File: src/rtl/multi_alarm.sv
// multi_alarm: N_CH BCD HH:MM alarm channels with per-channel ring/snooze FSMs. Rev 1.0
// Optional snooze logic is built when MULTI_ALARM_SNOOZE_EN is defined.
`default_nettype none

module multi_alarm #(
  parameter int N_CH       = 4,
  parameter int RING_SEC   = 60,
  parameter int SNOOZE_MIN = 5,
  parameter int MAX_SNOOZE = 3,
  localparam int SELW      = (N_CH > 1) ? $clog2(N_CH) : 1
) (
  input  logic            clk,
  input  logic            rst,
  input  logic            tick_1hz,
  input  logic            c,
  input  logic            btn,
  input  logic [5:0]      cursor,
  input  logic [SELW-1:0] sel_ch,
  input  logic [3:0]      n_min0,
  input  logic [3:0]      n_min1,
  input  logic [3:0]      n_hrs0,
  input  logic [3:0]      n_hrs1,
  input  logic [3:0]      min0,
  input  logic [3:0]      min1,
  input  logic [3:0]      hrs0,
  input  logic [3:0]      hrs1,
  input  logic            en_tgl,
  input  logic            snooze,
  input  logic            stop,
  output logic [3:0]      c_min0,
  output logic [3:0]      c_min1,
  output logic [3:0]      c_hrs0,
  output logic [3:0]      c_hrs1,
  output logic [N_CH-1:0] ch_en,
  output logic [N_CH-1:0] ring,
  output logic            alert
);

  localparam int RW = $clog2(RING_SEC + 1);
`ifdef MULTI_ALARM_SNOOZE_EN
  localparam int SNZ_TICKS = SNOOZE_MIN * 60;
  localparam int SW        = $clog2(SNZ_TICKS + 1);
  localparam int CW        = (MAX_SNOOZE > 0) ? $clog2(MAX_SNOOZE + 1) : 1;
`endif

`ifdef MULTI_ALARM_SNOOZE_EN
  typedef enum logic [1:0] {ST_IDLE, ST_ARMED, ST_RING, ST_SNOOZE} state_t;
`else
  typedef enum logic [1:0] {ST_IDLE, ST_ARMED, ST_RING} state_t;
`endif

  logic [3:0] s_min0 [N_CH];
  logic [3:0] s_min1 [N_CH];
  logic [3:0] s_hrs0 [N_CH];
  logic [3:0] s_hrs1 [N_CH];

  state_t        state_q [N_CH];
  state_t        state_d [N_CH];
  logic [RW-1:0] rtim_q  [N_CH];
  logic [RW-1:0] rtim_d  [N_CH];
`ifdef MULTI_ALARM_SNOOZE_EN
  logic [SW-1:0] stim_q  [N_CH];
  logic [SW-1:0] stim_d  [N_CH];
  logic [CW-1:0] scnt_q  [N_CH];
  logic [CW-1:0] scnt_d  [N_CH];
`endif

  logic [N_CH-1:0] match, match_q, fire;
  logic            sel_ok, wr_ok;

  // Read-back mux for the selected channel; also feeds the hour-range check on writes.
  always_comb begin
    sel_ok = (int'(sel_ch) < N_CH);
    c_min0 = 4'd0;
    c_min1 = 4'd0;
    c_hrs0 = 4'd0;
    c_hrs1 = 4'd0;
    if (sel_ok) begin
      c_min0 = s_min0[sel_ch];
      c_min1 = s_min1[sel_ch];
      c_hrs0 = s_hrs0[sel_ch];
      c_hrs1 = s_hrs1[sel_ch];
    end
  end

  always_comb begin
    wr_ok = 1'b0;
    if (c && btn && sel_ok) begin
      case (cursor)
        6'b000100: wr_ok = (n_min0 <= 4'd9);
        6'b001000: wr_ok = (n_min1 <= 4'd5);
        6'b010000: wr_ok = (n_hrs0 <= 4'd9) && !(c_hrs1 == 4'd2 && n_hrs0 > 4'd3);
        6'b100000: wr_ok = (n_hrs1 <= 4'd2) && !(n_hrs1 == 4'd2 && c_hrs0 > 4'd3);
        default:   wr_ok = 1'b0;
      endcase
    end
  end

  always_ff @(posedge clk or negedge rst) begin
    if (!rst) begin
      for (int i = 0; i < N_CH; i++) begin
        s_min0[i] <= 4'd0;
        s_min1[i] <= 4'd0;
        s_hrs0[i] <= 4'd0;
        s_hrs1[i] <= 4'd0;
      end
    end else if (wr_ok) begin
      case (cursor)
        6'b000100: s_min0[sel_ch] <= n_min0;
        6'b001000: s_min1[sel_ch] <= n_min1;
        6'b010000: s_hrs0[sel_ch] <= n_hrs0;
        6'b100000: s_hrs1[sel_ch] <= n_hrs1;
        default: ;
      endcase
    end
  end

  always_comb begin
    for (int i = 0; i < N_CH; i++) begin
      match[i] = (s_min0[i] == min0) && (s_min1[i] == min1) &&
                 (s_hrs0[i] == hrs0) && (s_hrs1[i] == hrs1);
      ring[i]  = (state_q[i] == ST_RING);
      ch_en[i] = (state_q[i] != ST_IDLE);
    end
    fire  = match & ~match_q & {N_CH{~c}};
    alert = |ring;
  end

  always_comb begin
    for (int i = 0; i < N_CH; i++) begin
      state_d[i] = state_q[i];
      rtim_d[i]  = rtim_q[i];
`ifdef MULTI_ALARM_SNOOZE_EN
      stim_d[i]  = stim_q[i];
      scnt_d[i]  = scnt_q[i];
`endif
      if (en_tgl && sel_ok && sel_ch == SELW'(i)) begin
        state_d[i] = (state_q[i] == ST_IDLE) ? ST_ARMED : ST_IDLE;
        rtim_d[i]  = '0;
      end else begin
        case (state_q[i])
          ST_ARMED: begin
            if (fire[i]) begin
              state_d[i] = ST_RING;
              rtim_d[i]  = RW'(RING_SEC);
`ifdef MULTI_ALARM_SNOOZE_EN
              scnt_d[i]  = '0;
`endif
            end
          end
          ST_RING: begin
            if (stop) begin
              state_d[i] = ST_ARMED;
              rtim_d[i]  = '0;
            end else if (snooze) begin
              rtim_d[i]  = '0;
`ifdef MULTI_ALARM_SNOOZE_EN
              if (MAX_SNOOZE != 0 && int'(scnt_q[i]) >= MAX_SNOOZE) begin
                state_d[i] = ST_ARMED;
              end else begin
                state_d[i] = ST_SNOOZE;
                stim_d[i]  = SW'(SNZ_TICKS);
                // Saturate so the unlimited case cannot wrap the counter.
                if (scnt_q[i] != '1) scnt_d[i] = scnt_q[i] + 1'b1;
              end
`else
              state_d[i] = ST_ARMED;
`endif
            end else if (tick_1hz) begin
              if (rtim_q[i] <= RW'(1)) begin
                state_d[i] = ST_ARMED;
                rtim_d[i]  = '0;
              end else begin
                rtim_d[i]  = rtim_q[i] - 1'b1;
              end
            end
          end
`ifdef MULTI_ALARM_SNOOZE_EN
          ST_SNOOZE: begin
            if (stop) begin
              state_d[i] = ST_ARMED;
              stim_d[i]  = '0;
            end else if (tick_1hz) begin
              if (stim_q[i] <= SW'(1)) begin
                state_d[i] = ST_RING;
                stim_d[i]  = '0;
                rtim_d[i]  = RW'(RING_SEC);
              end else begin
                stim_d[i]  = stim_q[i] - 1'b1;
              end
            end
          end
`endif
          default: ;
        endcase
      end
    end
  end

  always_ff @(posedge clk or negedge rst) begin
    if (!rst) begin
      match_q <= '0;
      for (int i = 0; i < N_CH; i++) begin
        state_q[i] <= ST_IDLE;
        rtim_q[i]  <= '0;
`ifdef MULTI_ALARM_SNOOZE_EN
        stim_q[i]  <= '0;
        scnt_q[i]  <= '0;
`endif
      end
    end else begin
      match_q <= match;
      for (int i = 0; i < N_CH; i++) begin
        state_q[i] <= state_d[i];
        rtim_q[i]  <= rtim_d[i];
`ifdef MULTI_ALARM_SNOOZE_EN
        stim_q[i]  <= stim_d[i];
        scnt_q[i]  <= scnt_d[i];
`endif
      end
    end
  end

endmodule

`default_nettype wire

File: config.mk
export PLATFORM = asap7
export DESIGN_NAME = multi_alarm
export DESIGN_NICKNAME = d
export VERILOG_FILES = /design/src/rtl/multi_alarm.sv
export SDC_FILE = /design/constraint.sdc
export NUM_CORES = 1
export LEC_CHECK = 0
export ABC_CLOCK_PERIOD_IN_PS = 453
export BUFFER_PORTS_ARGS = -buffer_cell BUFx3_ASAP7_75t_R
export CAP_MARGIN = 10
export CORE_ASPECT_RATIO = 1.4
export CORE_MARGIN = 1.2
export CORE_UTILIZATION = 30
export CORNER = TC
export CTS_CLUSTER_DIAMETER = 10
export DETAILED_ROUTE_END_ITERATION = 8
export PLACE_DENSITY = 0.53
export SLEW_MARGIN = 30
export SYNTH_ARGS = -nofsm -noshare
export SYNTH_HDL_FRONTEND = slang
export SYNTH_SLANG_ARGS = --single-unit
File: constraint.sdc
# times in ps, capacitances in fF
create_clock -name clk -period 453 [get_ports clk]
set_input_delay 0 -clock clk [delete_from_list [all_inputs] [get_ports clk]]
set_output_delay 0 -clock clk [all_outputs]
set_load 2 [all_outputs]
Word level (Yosys, flattened, before mapping)
Index checks and enable logic that the tools add are counted.
W data, S select, Z words.
- bits in registers: 100
- equality and inequality tests: 45
- $add $sub $neg: 4
- order comparisons: 12
- muxes and demuxes: 80
- bitwise logic cells: 5
- reductions and logical operators: 50
- operators by type and width (kind ; count):
    $mux W6 ; 24
    $bwmux W16 ; 4
    $eq A4 B4 Y1 ; 16
    $mux W2 ; 24
    $pmux W6 S2 ; 4
    $mux W4 ; 9
    $bmux W4 S2 ; 4
    $le A6 B1 Y1 const B ; 4
    $sub A6 B1 Y6 const B ; 4
    $logic_and A1 B1 Y1 ; 22
    $ne A5 B3 Y1 const B ; 4
    $ne A5 B4 Y1 const B ; 4
    $pmux W2 S2 ; 4
    $reduce_and A4 Y1 ; 4
    $eq A2 B2 Y1 const B ; 6
    $ne A3 B3 Y1 const B ; 4
    $reduce_and A3 Y1 ; 4
    $reduce_bool A3 Y1 ; 4
    $eq A2 B1 Y1 const B ; 5
    $logic_not A2 Y1 ; 5
    $and A4 B4 Y4 ; 2
    $demux W4 S2 ; 1
    $eq A4 B2 Y1 const B ; 2
    $gt A4 B2 Y1 const B ; 2
    other kinds (18) ; 30

Depth between registers and ports, before layout
Gate-level depths: netlist of the first run.
- word-level depth: 11
- mapped depth: 10

Worst setup path before layout of the first run
OpenSTA, ideal clock, no wires.
- path kind: flip-flop to flip-flop
- from: register s_hrs0[11] (netlist bit)
- to: register rtim_q[13] (netlist bit)
- buffers on the path: 2
- setup slack: 123.7 ps
- arrival time: 310.6 ps
- cell stages (with the launch flop): 10
- clock period less this slack: 329.3 ps
- path through: DFFASRHQNx1 > XOR2x2 > AND4x1 > AND5x1 > AND3x1 > BUFx6f > AO221x1 > BUFx6f > AND4x1 > AO21x2
- longest elaborated chain between the ends: 7
- RTL lines (what ; line ; text):
    from (decl) ; 54 ; logic [3:0] s_hrs0 [N_CH];
    from (signal, indexed assignment) ; 111 ; 6'b010000: s_hrs0[sel_ch] <= n_hrs0;
    $eq A4 B4 Y1 ; 121 ; (s_hrs0[i] == hrs0) && (s_hrs1[i] == hrs1);
    $logic_and A1 B1 Y1 ; 120 ; match[i] = (s_min0[i] == min0) && (s_min1[i] == min1) &&
    $logic_and A1 B1 Y1 ; 121 ;
    net match[1] ; 68 ; logic [N_CH-1:0] match, match_q, fire;
    $and A4 B4 Y4 (2 in a row) ; 125 ; fire = match & ~match_q & {N_CH{~c}};
    $ne A3 B3 Y1 (no line) ; n/a ;
    $reduce_and A3 Y1 (no line) ; n/a ;
    to (signal, indexed assignment) ; 215 ; rtim_q[i] <= rtim_d[i];
    to (decl) ; 59 ; logic [RW-1:0] rtim_q [N_CH];
The timed path passes the listed nets, and every way through them passes these cells.
A chain may end at the register's enable or synchronous reset.

Worst setup path in the final report of the first run
- from: register s_min0[4] (netlist bit)
- to: register rtim_q[9] (netlist bit)
- longest elaborated chain between the ends: 8
- RTL lines (what ; line ; text):
    from (decl) ; 52 ; logic [3:0] s_min0 [N_CH];
    from (signal, indexed assignment) ; 109 ; 6'b000100: s_min0[sel_ch] <= n_min0;
    $eq A4 B4 Y1 ; 120 ;
    $logic_and A1 B1 Y1 (2 in a row) ; 120 ;
    $logic_and A1 B1 Y1 ; 121 ;
    net match[2] ; 68 ;
    $and A4 B4 Y4 (2 in a row) ; 125 ;
    $ne A3 B3 Y1 (no line) ; n/a ;
    $reduce_and A3 Y1 (no line) ; n/a ;
The timed path passes the listed nets, and every way through them passes these cells.

==> results of run 1 <==
layout make-up:
cell class                      instances  area [um2]
Tap cell                              152       4.432
Fill cell                            1554       188.7
Clock inverter                          4      0.3499
Inverter                               56       2.479
Multi-Input combinational cell        489       51.03
Tie cell                              100       4.374
Clock buffer                           12       1.502
Timing Repair Buffer                  158       12.80
Sequential cell                       100       37.91
sequential cells by signal, summed over array words and instances (netlist names):
register and count:
rtim_q 24, s_min1 16, s_hrs0 16, s_hrs1 16
s_min0 16, state_q 8, match_q 4
power by group through the flow:
stage	Combinational, mW	Clock, mW	Sequential [mW]
after floorplan	0.204	0	0.300
after global placement	0.261	0	0.307
after detailed placement	0.261	0	0.306
after CTS	0.275	0.163	0.299
after global routing	0.288	0.170	0.302
final	0.275	0.160	0.298
synth_stat cells:
cell	count	area, um2
OR3x1	11	0.9623
AND3x1	24	2.100
DFFASRHQNx1	100	37.91
AND4x1	25	2.552
OR4x1	9	0.9185
OA21x2	22	2.245
AOI21x1	9	1.050
OAI22x1	5	0.7290
AND2x2	29	2.537
NOR3x1	3	0.4811
AOI211x1	1	0.1750
BUFx6f	2	0.2916
AND5x1	9	1.050
AO21x2	3	0.3062
BUFx2	13	0.9477
OR5x1	3	0.3499
OAI21x1	21	2.449
OA211x2	18	2.100
BUFx4f	1	0.1166
AND2x4	1	0.1458
OR2x2	21	1.837
OA31x2	1	0.2187
BUFx3	3	0.2624
TIEHIx1	1	0.04374
AOI22x1	1	0.1458
AO21x1	98	8.573
INVx2	2	0.1166
INVx1	54	2.362
AND3x2	1	0.1021
XOR2x2	64	10.26
NOR2x1	69	6.036
AO221x1	2	0.2916
NAND2x1	39	3.412
metrics by stage:
step                      cells  setup slack [ps]  area, um2  power [mW]
after detailed placement    974             101.4      107.0      0.5675
after global placement      974             102.8      107.0      0.5675
final                      1071             83.27      114.9      0.7328
after CTS                  1069             84.57      114.7      0.7367
after floorplan             764             123.7      97.41      0.5040
after global routing       1071             74.95      114.9      0.7602
placed cells by master, fill, tap and decap left out, types with 3 or more instances in the layout:
| cell type | n |
|---|---|
| BUFx4 | 9 |
| INVx4 | 4 |
| AND3x1 | 24 |
| OA21x2 | 22 |
| NOR3x1 | 3 |
| OR3x1 | 11 |
| AND2x2 | 29 |
| TIEHIx1 | 100 |
| NAND2x1 | 39 |
| AND5x1 | 9 |
| OAI21x1 | 21 |
| AO21x2 | 3 |
| OA211x2 | 18 |
| BUFx3 | 76 |
| DFFASRHQNx1 | 100 |
| XOR2x2 | 64 |
| NOR2x1 | 69 |
| BUFx2 | 80 |
| INVx1 | 54 |
| OR2x2 | 21 |
| OR4x1 | 9 |
| OAI22x1 | 5 |
| OR5x1 | 3 |
| AO21x1 | 98 |
| AOI21x1 | 9 |
| AND4x1 | 25 |
worst max-delay path, cell delays in order (launching register included):
cell and delay, ps:
DFFASRHQNx1 76, XOR2x2 42, AND4x1 31, AND5x1 39, BUFx2 20, AND2x2 20, AO221x1 59, INVx1 40
OAI22x1 23
routing by layer:
metal,global-route usage,up-vias,part of all wire
M7,0,-,0
M6,0,0,0
M5,0.01824,0,0.025
M4,0.01471,54,0.048
M3,0.1638,261,0.55
M2,0.1548,4026,0.38
M1,-,2674,-
kinds of logic (layout without fill, tap and decap cells):
kind of cell | after synthesis | after routing | synth area share
xor+xnor | 64 | 64 | 0.1103
buf+inv | 75 | 230 | 0.04402
simple gates | 244 | 244 | 0.2415
flops | 100 | 100 | 0.4073
other cells | 1 | 100 | 0.0004699
compound gates | 181 | 181 | 0.1964
final timing paths:
check,from,end,depth (start not counted),slack (ps)
max,s_min0[4],rtim_q[9],8,83
min,rst,s_hrs0[13],6,2
max reg2reg,s_min0[4],rtim_q[9],8,83
min reg2reg,rtim_q[5],rtim_q[5],1,57
max in group asynchronous,rst,rtim_q[4],6,396
min in group clk,n_min1[0],s_min1[12],5,4
==> flow_summary.toml, run 1 <==
[run_status]
status = "completed"

[detailed_routing]
wl_m2_um = 908
drc = 0
wl_per_cell_um = 2.254
initialDrtViolationCount = 149
dr.pass1.iters = 4
vias = 7015
routed-wl-m4_um = 116
ant_nets = 0
dr_wl_m3_mm = 1.327
routed_via_density = 6.550
finalWirelength_mm = 2.414

[clock_tree]
numCtsBuffers = 9
cts.sinks = 100
clk_transition_reported_paths_ps = 32
root_buffer = "BUFx4"
cts_tree = "built"
cts_setup_buffers = 0
clockBufferDepth = 2
cts_max_level = 3
cts_hold_buf = 79
clock_latency_ps = 71

[setup_path]
critical_path_class = "flip-flop to flip-flop"
crit_path_max_fanout = 11
worstPathArrival_ps = 420
cp.required_ps = 504
worst_setup_path_start_kind = "flip-flop"
critPathCaptureType = "flip-flop"

[timing]
period_share = 0.8162
tns_ps = 0
slew_violations = 0
hold_slack_ps = 2.297
hold_viol = 0
worst_pin_slew_ps = 114.3
min_period_ps = 369.7
fin_skew_ps = 6.777
relSlewSlack = 0.6427
setup_violations = 0
rsz0062_at_grt = "no"
fmax_mhz = 2705

[synth]
synth-seq-cells = 100
ys_types = 33
synth.avg_cell_area_um2 = 0.1400
synth_warnings = 1
synthCells = 665
syn-cell-area_um2 = 93.08
seq_area_frac_synth = 0.4073

[finish]
drive_gt1_frac = 0.3656
fin_util = 0.3784
n_antenna_cell = 0
areaGrowthSynthToFinish_pct = 23.42
nNetsFinal = 962

[min_path]
hp-class = "input port to async pin"

[power]
peakVddDrop_mv = 2.467
p_comb_frac = 0.375
p_sw_frac = 0.3639
power_switching_uw = 266.7
power.leakage_nw = 85.33
powerDensity_mw_per_mm2 = 6379
p_clk_frac = 0.218
power_frac_seq = 0.407
p_int_uw = 466.0

[floorplanning]
io_pins = 73
rows = 76
start_util = 0.3066
die_h_um = 23.24
core_area_um2 = 303.6
die-area_um2 = 401.7
die_x_um = 17.29

[placed_design]
placement.io_buffers = 72
dpl.hpwl_mm = 1.843
gp_congestion = 0.6325

[global_route]
grt_pass1_vias = 6508
grt-ovfl-total = 0
grtUsageTotal = 0.07289
grt_max_degree = 62
grt_pass1_wl_mm = 3.630

[flow_run]
drv_cap = 0
Power figures use the tool's default switching activity.
==> inputs of run 2 (changes only) <==
ABC_CLOCK_PERIOD_IN_PS = 341   (was 453)
clock period = 341 ps   (was 453 ps; I/O delays follow)
==> run 2 against run 1 <==
  * Non-clock buffer count up 31
  * Utilization up 0.86 points
  * Global-route usage up 0.062 points
  * Total power up 33%
  * Critical path depth unchanged
  * Register-to-register slack worse by 77 ps
  * Combinational power up 38%
  * Die area unchanged
  * Sequential share of layout area down 0.73 points
  * Clock power up 29%
  * Routed wire length up 0.70%
  * Hold slack better by 1.3 ps
==> flow_summary.toml, run 2 (synthesized netlist as in run 1, its figures left out) <==
[global_route]
grtUsageTotal = 0.07351
grt_pass1_wl_mm = 3.657
grt_pass1_vias = 6637
grt-ovfl-total = 0
grt_max_degree = 83

[flow_run]
drv_cap = 0

[finish]
final_cells = 1102
largest_reg_flops = 24
regMostFlops = "rtim_q"
nNetsFinal = 993
n_antenna_cell = 0
areaGrowthSynthToFinish_pct = 26.22
final_cell_mix = "107 x BUFx3, 100 x DFFASRHQNx1, 100 x TIEHIx1, 97 x AO21x1, 81 x BUFx2"
final_common_cell = "BUFx3"
drive_gt1_frac = 0.3884

[setup_path]
critPathCaptureType = "flip-flop"
critical_path_class = "flip-flop to flip-flop"
worstPathArrival_ps = 400
r2r_slack_ps = 6
worst_setup_path_start_kind = "flip-flop"
crit_path_max_fanout = 7
cp.required_ps = 406

[floorplanning]
start_util = 0.3066
rows = 76
io_pins = 73
die_h_um = 23.24
core_area_um2 = 303.6
die_x_um = 17.29
die-area_um2 = 401.7

[detailed_routing]
wl_per_cell_um = 2.206
ant_nets = 0
vias = 7103
drc = 0
dr_wl_m3_mm = 1.342
initialDrtViolationCount = 117
wl_m2_um = 898
finalWirelength_mm = 2.431
dr.pass1.iters = 4
routed_via_density = 6.446
routed-wl-m4_um = 129

[clock_tree]
clock_latency_ps = 70
cts.sinks = 100
numCtsBuffers = 9
clk_transition_reported_paths_ps = 31
root_buffer = "BUFx4"
cts_max_level = 3
clockBufferDepth = 2
cts_tree = "built"

[power]
peakVddDrop_mv = 2.794
powerDensity_mw_per_mm2 = 8326
power.leakage_nw = 90.58

[timing]
min_period_ps = 335.1
setup_violations = 0
tns_ps = 0
hold_slack_ps = 3.585
rsz0062_at_grt = "no"
fin_skew_ps = 6.755
fmax_mhz = 2984
period_share = 0.9828
worst_pin_slew_ps = 207.4
hold_viol = 0
slew_violations = 0
timing.final.ws_setup_ps = 5.858
relSlewSlack = 0.3518

[placed_design]
place_ws_ps = 10.70
gp_congestion = 0.5933
dpl.hpwl_mm = 1.863
dpl.cell_count = 1005
placement.io_buffers = 72

[min_path]
hp-class = "input port to flip-flop"

[run_status]
status = "completed"
## run 2: timing repair
item,4_1_cts,5_1_grt
hold endpoints to repair,153,9
setup endpoints to repair,0,4
gates resized for setup,0,3
setup buffers,0,1
hold buffers,78,2
## run 2: final timing paths
| check | startpoint | end | depth (start not counted) |
|---|---|---|---|
| worst min-delay path | n_min0[3] | s_min0[3] | 5 |
| worst min register to register | rtim_q[5] | rtim_q[5] | 1 |
| max in group asynchronous | rst | s_min1[14] | 6 |
| min in group asynchronous | rst | s_hrs0[6] | 6 |
| worst max register to register | s_hrs1[11] | s_hrs1[1] | 8 |
| worst max-delay path | s_hrs1[11] | s_hrs1[1] | 8 |
## run 2: area by class of cell
| type | count | area (um2) |
|---|---|---|
| Clock inverter | 4 | 0.3791 |
| Inverter | 56 | 2.479 |
| Multi-Input combinational cell | 489 | 51.06 |
| Timing Repair Buffer | 189 | 15.48 |
| Fill cell | 1558 | 186.1 |
| Clock buffer | 12 | 1.371 |
| Sequential cell | 100 | 37.91 |
| Tap cell | 152 | 4.432 |
| Tie cell | 100 | 4.374 |
## run 2: per-layer routing
| layer | vias to the layer above | part of all wire | track usage |
|---|---|---|---|
| M5 | 0 | 0.025 | 0.01784 |
| M4 | 58 | 0.053 | 0.01577 |
| M7 | - | 0 | 0 |
| M6 | 0 | 0 | 0 |
| M3 | 301 | 0.55 | 0.1690 |
| M1 | 2736 | - | - |
| M2 | 4008 | 0.37 | 0.1512 |
## run 2: metrics by stage
stage               instance area (um2)  power (mW)    util
finish                            117.5      0.9782  0.3870
global route                      117.5       1.014  0.3870
CTS                               117.2      0.9823  0.3859
detailed placement                109.7      0.7678  0.3614
global placement                  109.7      0.7683  0.3614
floorplan                         97.41      0.6696       -
## run 2: report_power, final
part	internal [mW]	switching, mW	leakage (nW)
Sequential	0.345	0.0477	18.6
Clock	0.0794	0.127	2.15
Combinational	0.196	0.183	69.8
Total	0.620	0.358	90.6
## run 2: critical path, stage by stage, from the launching register on
cell and delay (ps):
DFFASRHQNx1 75, NAND2x1 15, OA211x2 40, OR4x1 37
OA31x2 34, OR3x1 54, AND2x4 35, AO21x1 21
BUFx2 18
==> inputs of run 3 (changes only) <==
HOLD_SLACK_MARGIN = 15.0   (was not set)
==> run 3 against run 2 <==
  * First-iteration DRC count up 11%
  * Largest power group unchanged
  * Highest routed layer unchanged
  * Routed wire length increased by 2.0%
  * Cell count increased by 3.1%
  * Sequential share of layout area decreased by 0.67 points
  * Clock power about the same
==> flow_summary.toml, run 3 (synthesized netlist as in run 1, its figures left out) <==
[floorplanning]
core_area_um2 = 303.6
start_util = 0.3066
die-area_um2 = 401.7
die_x_um = 17.29
rows = 76
io_pins = 73
die_h_um = 23.24

[timing]
setup_violations = 0
fin_skew_ps = 6.581
rsz0062_at_grt = "no"
period_share = 0.9747
worst_pin_slew_ps = 168.7
min_period_ps = 332.4
slew_violations = 0
fmax_mhz = 3009
hold_viol = 0
relSlewSlack = 0.4727
tns_ps = 0

[setup_path]
critical_path_class = "flip-flop to flip-flop"
reg2regPathDepth = 8
path_depth = 8
r2r-start = "s_hrs1[7]"
cp-startpoint = "s_hrs1[7]"
crit_path_max_fanout = 8
crit_family = "simple AND/OR/NAND/NOR gates"
r2r_end = "rtim_q[7]"
cpMaxStageDelayCell = "DFFASRHQNx1"
cp.required_ps = 395
cpMostUsedCell = "AND4x1"
path_cells = "XOR2x2 -> AND4x1 -> AND5x1 -> AND2x2 -> AO221x1 -> BUFx6f -> AND4x1 -> AO21x1"
crit_buf_inv = 1
r2r_slack_ps = 9
critPathCaptureType = "flip-flop"
endpoint = "rtim_q[7]"
worstPathArrival_ps = 386
critPathMaxStageDelay_ps = 75
worst_setup_path_start_kind = "flip-flop"

[global_route]
grt-ovfl-total = 0
grtUsageTotal = 0.07510
grt_max_degree = 83
grt_pass1_vias = 6815
grt_pass1_wl_mm = 3.747

[detailed_routing]
ant_nets = 0
routed_via_density = 6.464
drc = 0
wl_per_cell_um = 2.183
initialDrtViolationCount = 130
finalWirelength_mm = 2.480
dr.pass1.iters = 4
vias = 7343

[clock_tree]
clock_latency_ps = 70
cts_max_level = 3
root_buffer = "BUFx4"
cts.sinks = 100
clockBufferDepth = 2
clk_transition_reported_paths_ps = 34
numCtsBuffers = 9
cts_tree = "built"

[flow_run]
drv_cap = 0

[finish]
n_antenna_cell = 0
areaGrowthSynthToFinish_pct = 28.88
fin_util = 0.3951
nNetsFinal = 1027
regMostFlops = "rtim_q"
drive_gt1_frac = 0.4096
final_cell_mix = "115 x BUFx2, 107 x BUFx3, 100 x DFFASRHQNx1, 100 x TIEHIx1, 97 x AO21x1"
final_common_cell = "BUFx2"
fin_area_um2 = 120.0
largest_reg_flops = 24

[placed_design]
dpl.hpwl_mm = 1.863
place_area_um2 = 109.7
gp_congestion = 0.5933
placement.io_buffers = 72

[run_status]
status = "completed"

[power]
powerDensity_mw_per_mm2 = 8208
peakVddDrop_mv = 2.898
finalPower_uw = 984.7
power.leakage_nw = 93.39

[min_path]
hp-class = "input port to flip-flop"
## run 3: layer usage
layer / global-route usage / vias up / wire (um)
M1: - / 2804 / -
M2: 0.1546 / 4123 / 902
M3: 0.1734 / 356 / 1369
M4: 0.01432 / 60 / 141
M5: 0.01894 / 0 / 66
M6: 0 / 0 / 0
M7: 0 / - / 0
## run 3: area by class of cell
type | count | area, um2
Fill cell | 1572 | 183.7
Multi-Input combinational cell | 489 | 51.06
Sequential cell | 100 | 37.91
Timing Repair Buffer | 223 | 17.96
Tap cell | 152 | 4.432
Tie cell | 100 | 4.374
Inverter | 56 | 2.479
Clock buffer | 12 | 1.371
Clock inverter | 4 | 0.3791
## run 3: worst min-delay path by stage
| stage | start | to | slack, ps | cells after the start |
|---|---|---|---|---|
| 5_1_grt | n_min0[0] | s_min0[12] | 15 | 6 |
| 3_5_place_dp | rst | s_hrs0[14] | 6 | 1 |
| 2_1_floorplan | rst | match_q[0] | -21 | 0 |
| 6_report | snooze | rtim_q[4] | 18 | 7 |
| 4_1_cts | n_min0[0] | s_min0[0] | 15 | 6 |
| 3_3_place_gp | rst | s_hrs0[10] | 6 | 1 |
## run 3: stage by stage
step,hold slack [ps],std cells,worst slack (ps)
2_1_floorplan,-21.16,764,11.68
3_5_place_dp,5.890,1005,10.70
6_report,17.85,1136,8.644
5_1_grt,15.00,1136,1.657
3_3_place_gp,6.423,1005,14.34
4_1_cts,15.27,1135,3.762
## run 3: report_power, final
| part | total [mW] | internal (mW) | switching [mW] | leakage, nW |
|---|---|---|---|---|
| combinational | 0.386 | 0.200 | 0.185 | 72.6 |
| clock | 0.206 | 0.0794 | 0.127 | 2.15 |
| sequential | 0.393 | 0.345 | 0.0477 | 18.6 |
## run 3: worst register-to-register path, delay by kind of cell, from the launching register on
family	cells	stage delay (ps)
simple gates	4	122
buf+inv	1	27
compound gates	2	52
flops	1	75
xor+xnor	1	40
## run 3: what timing repair did
action,4_1_cts,5_1_grt
endpoints found under the hold margin,192,0
resized for setup,0,3
hold buffers,114,0
setup buffers,0,1
endpoints found under the setup margin,0,4
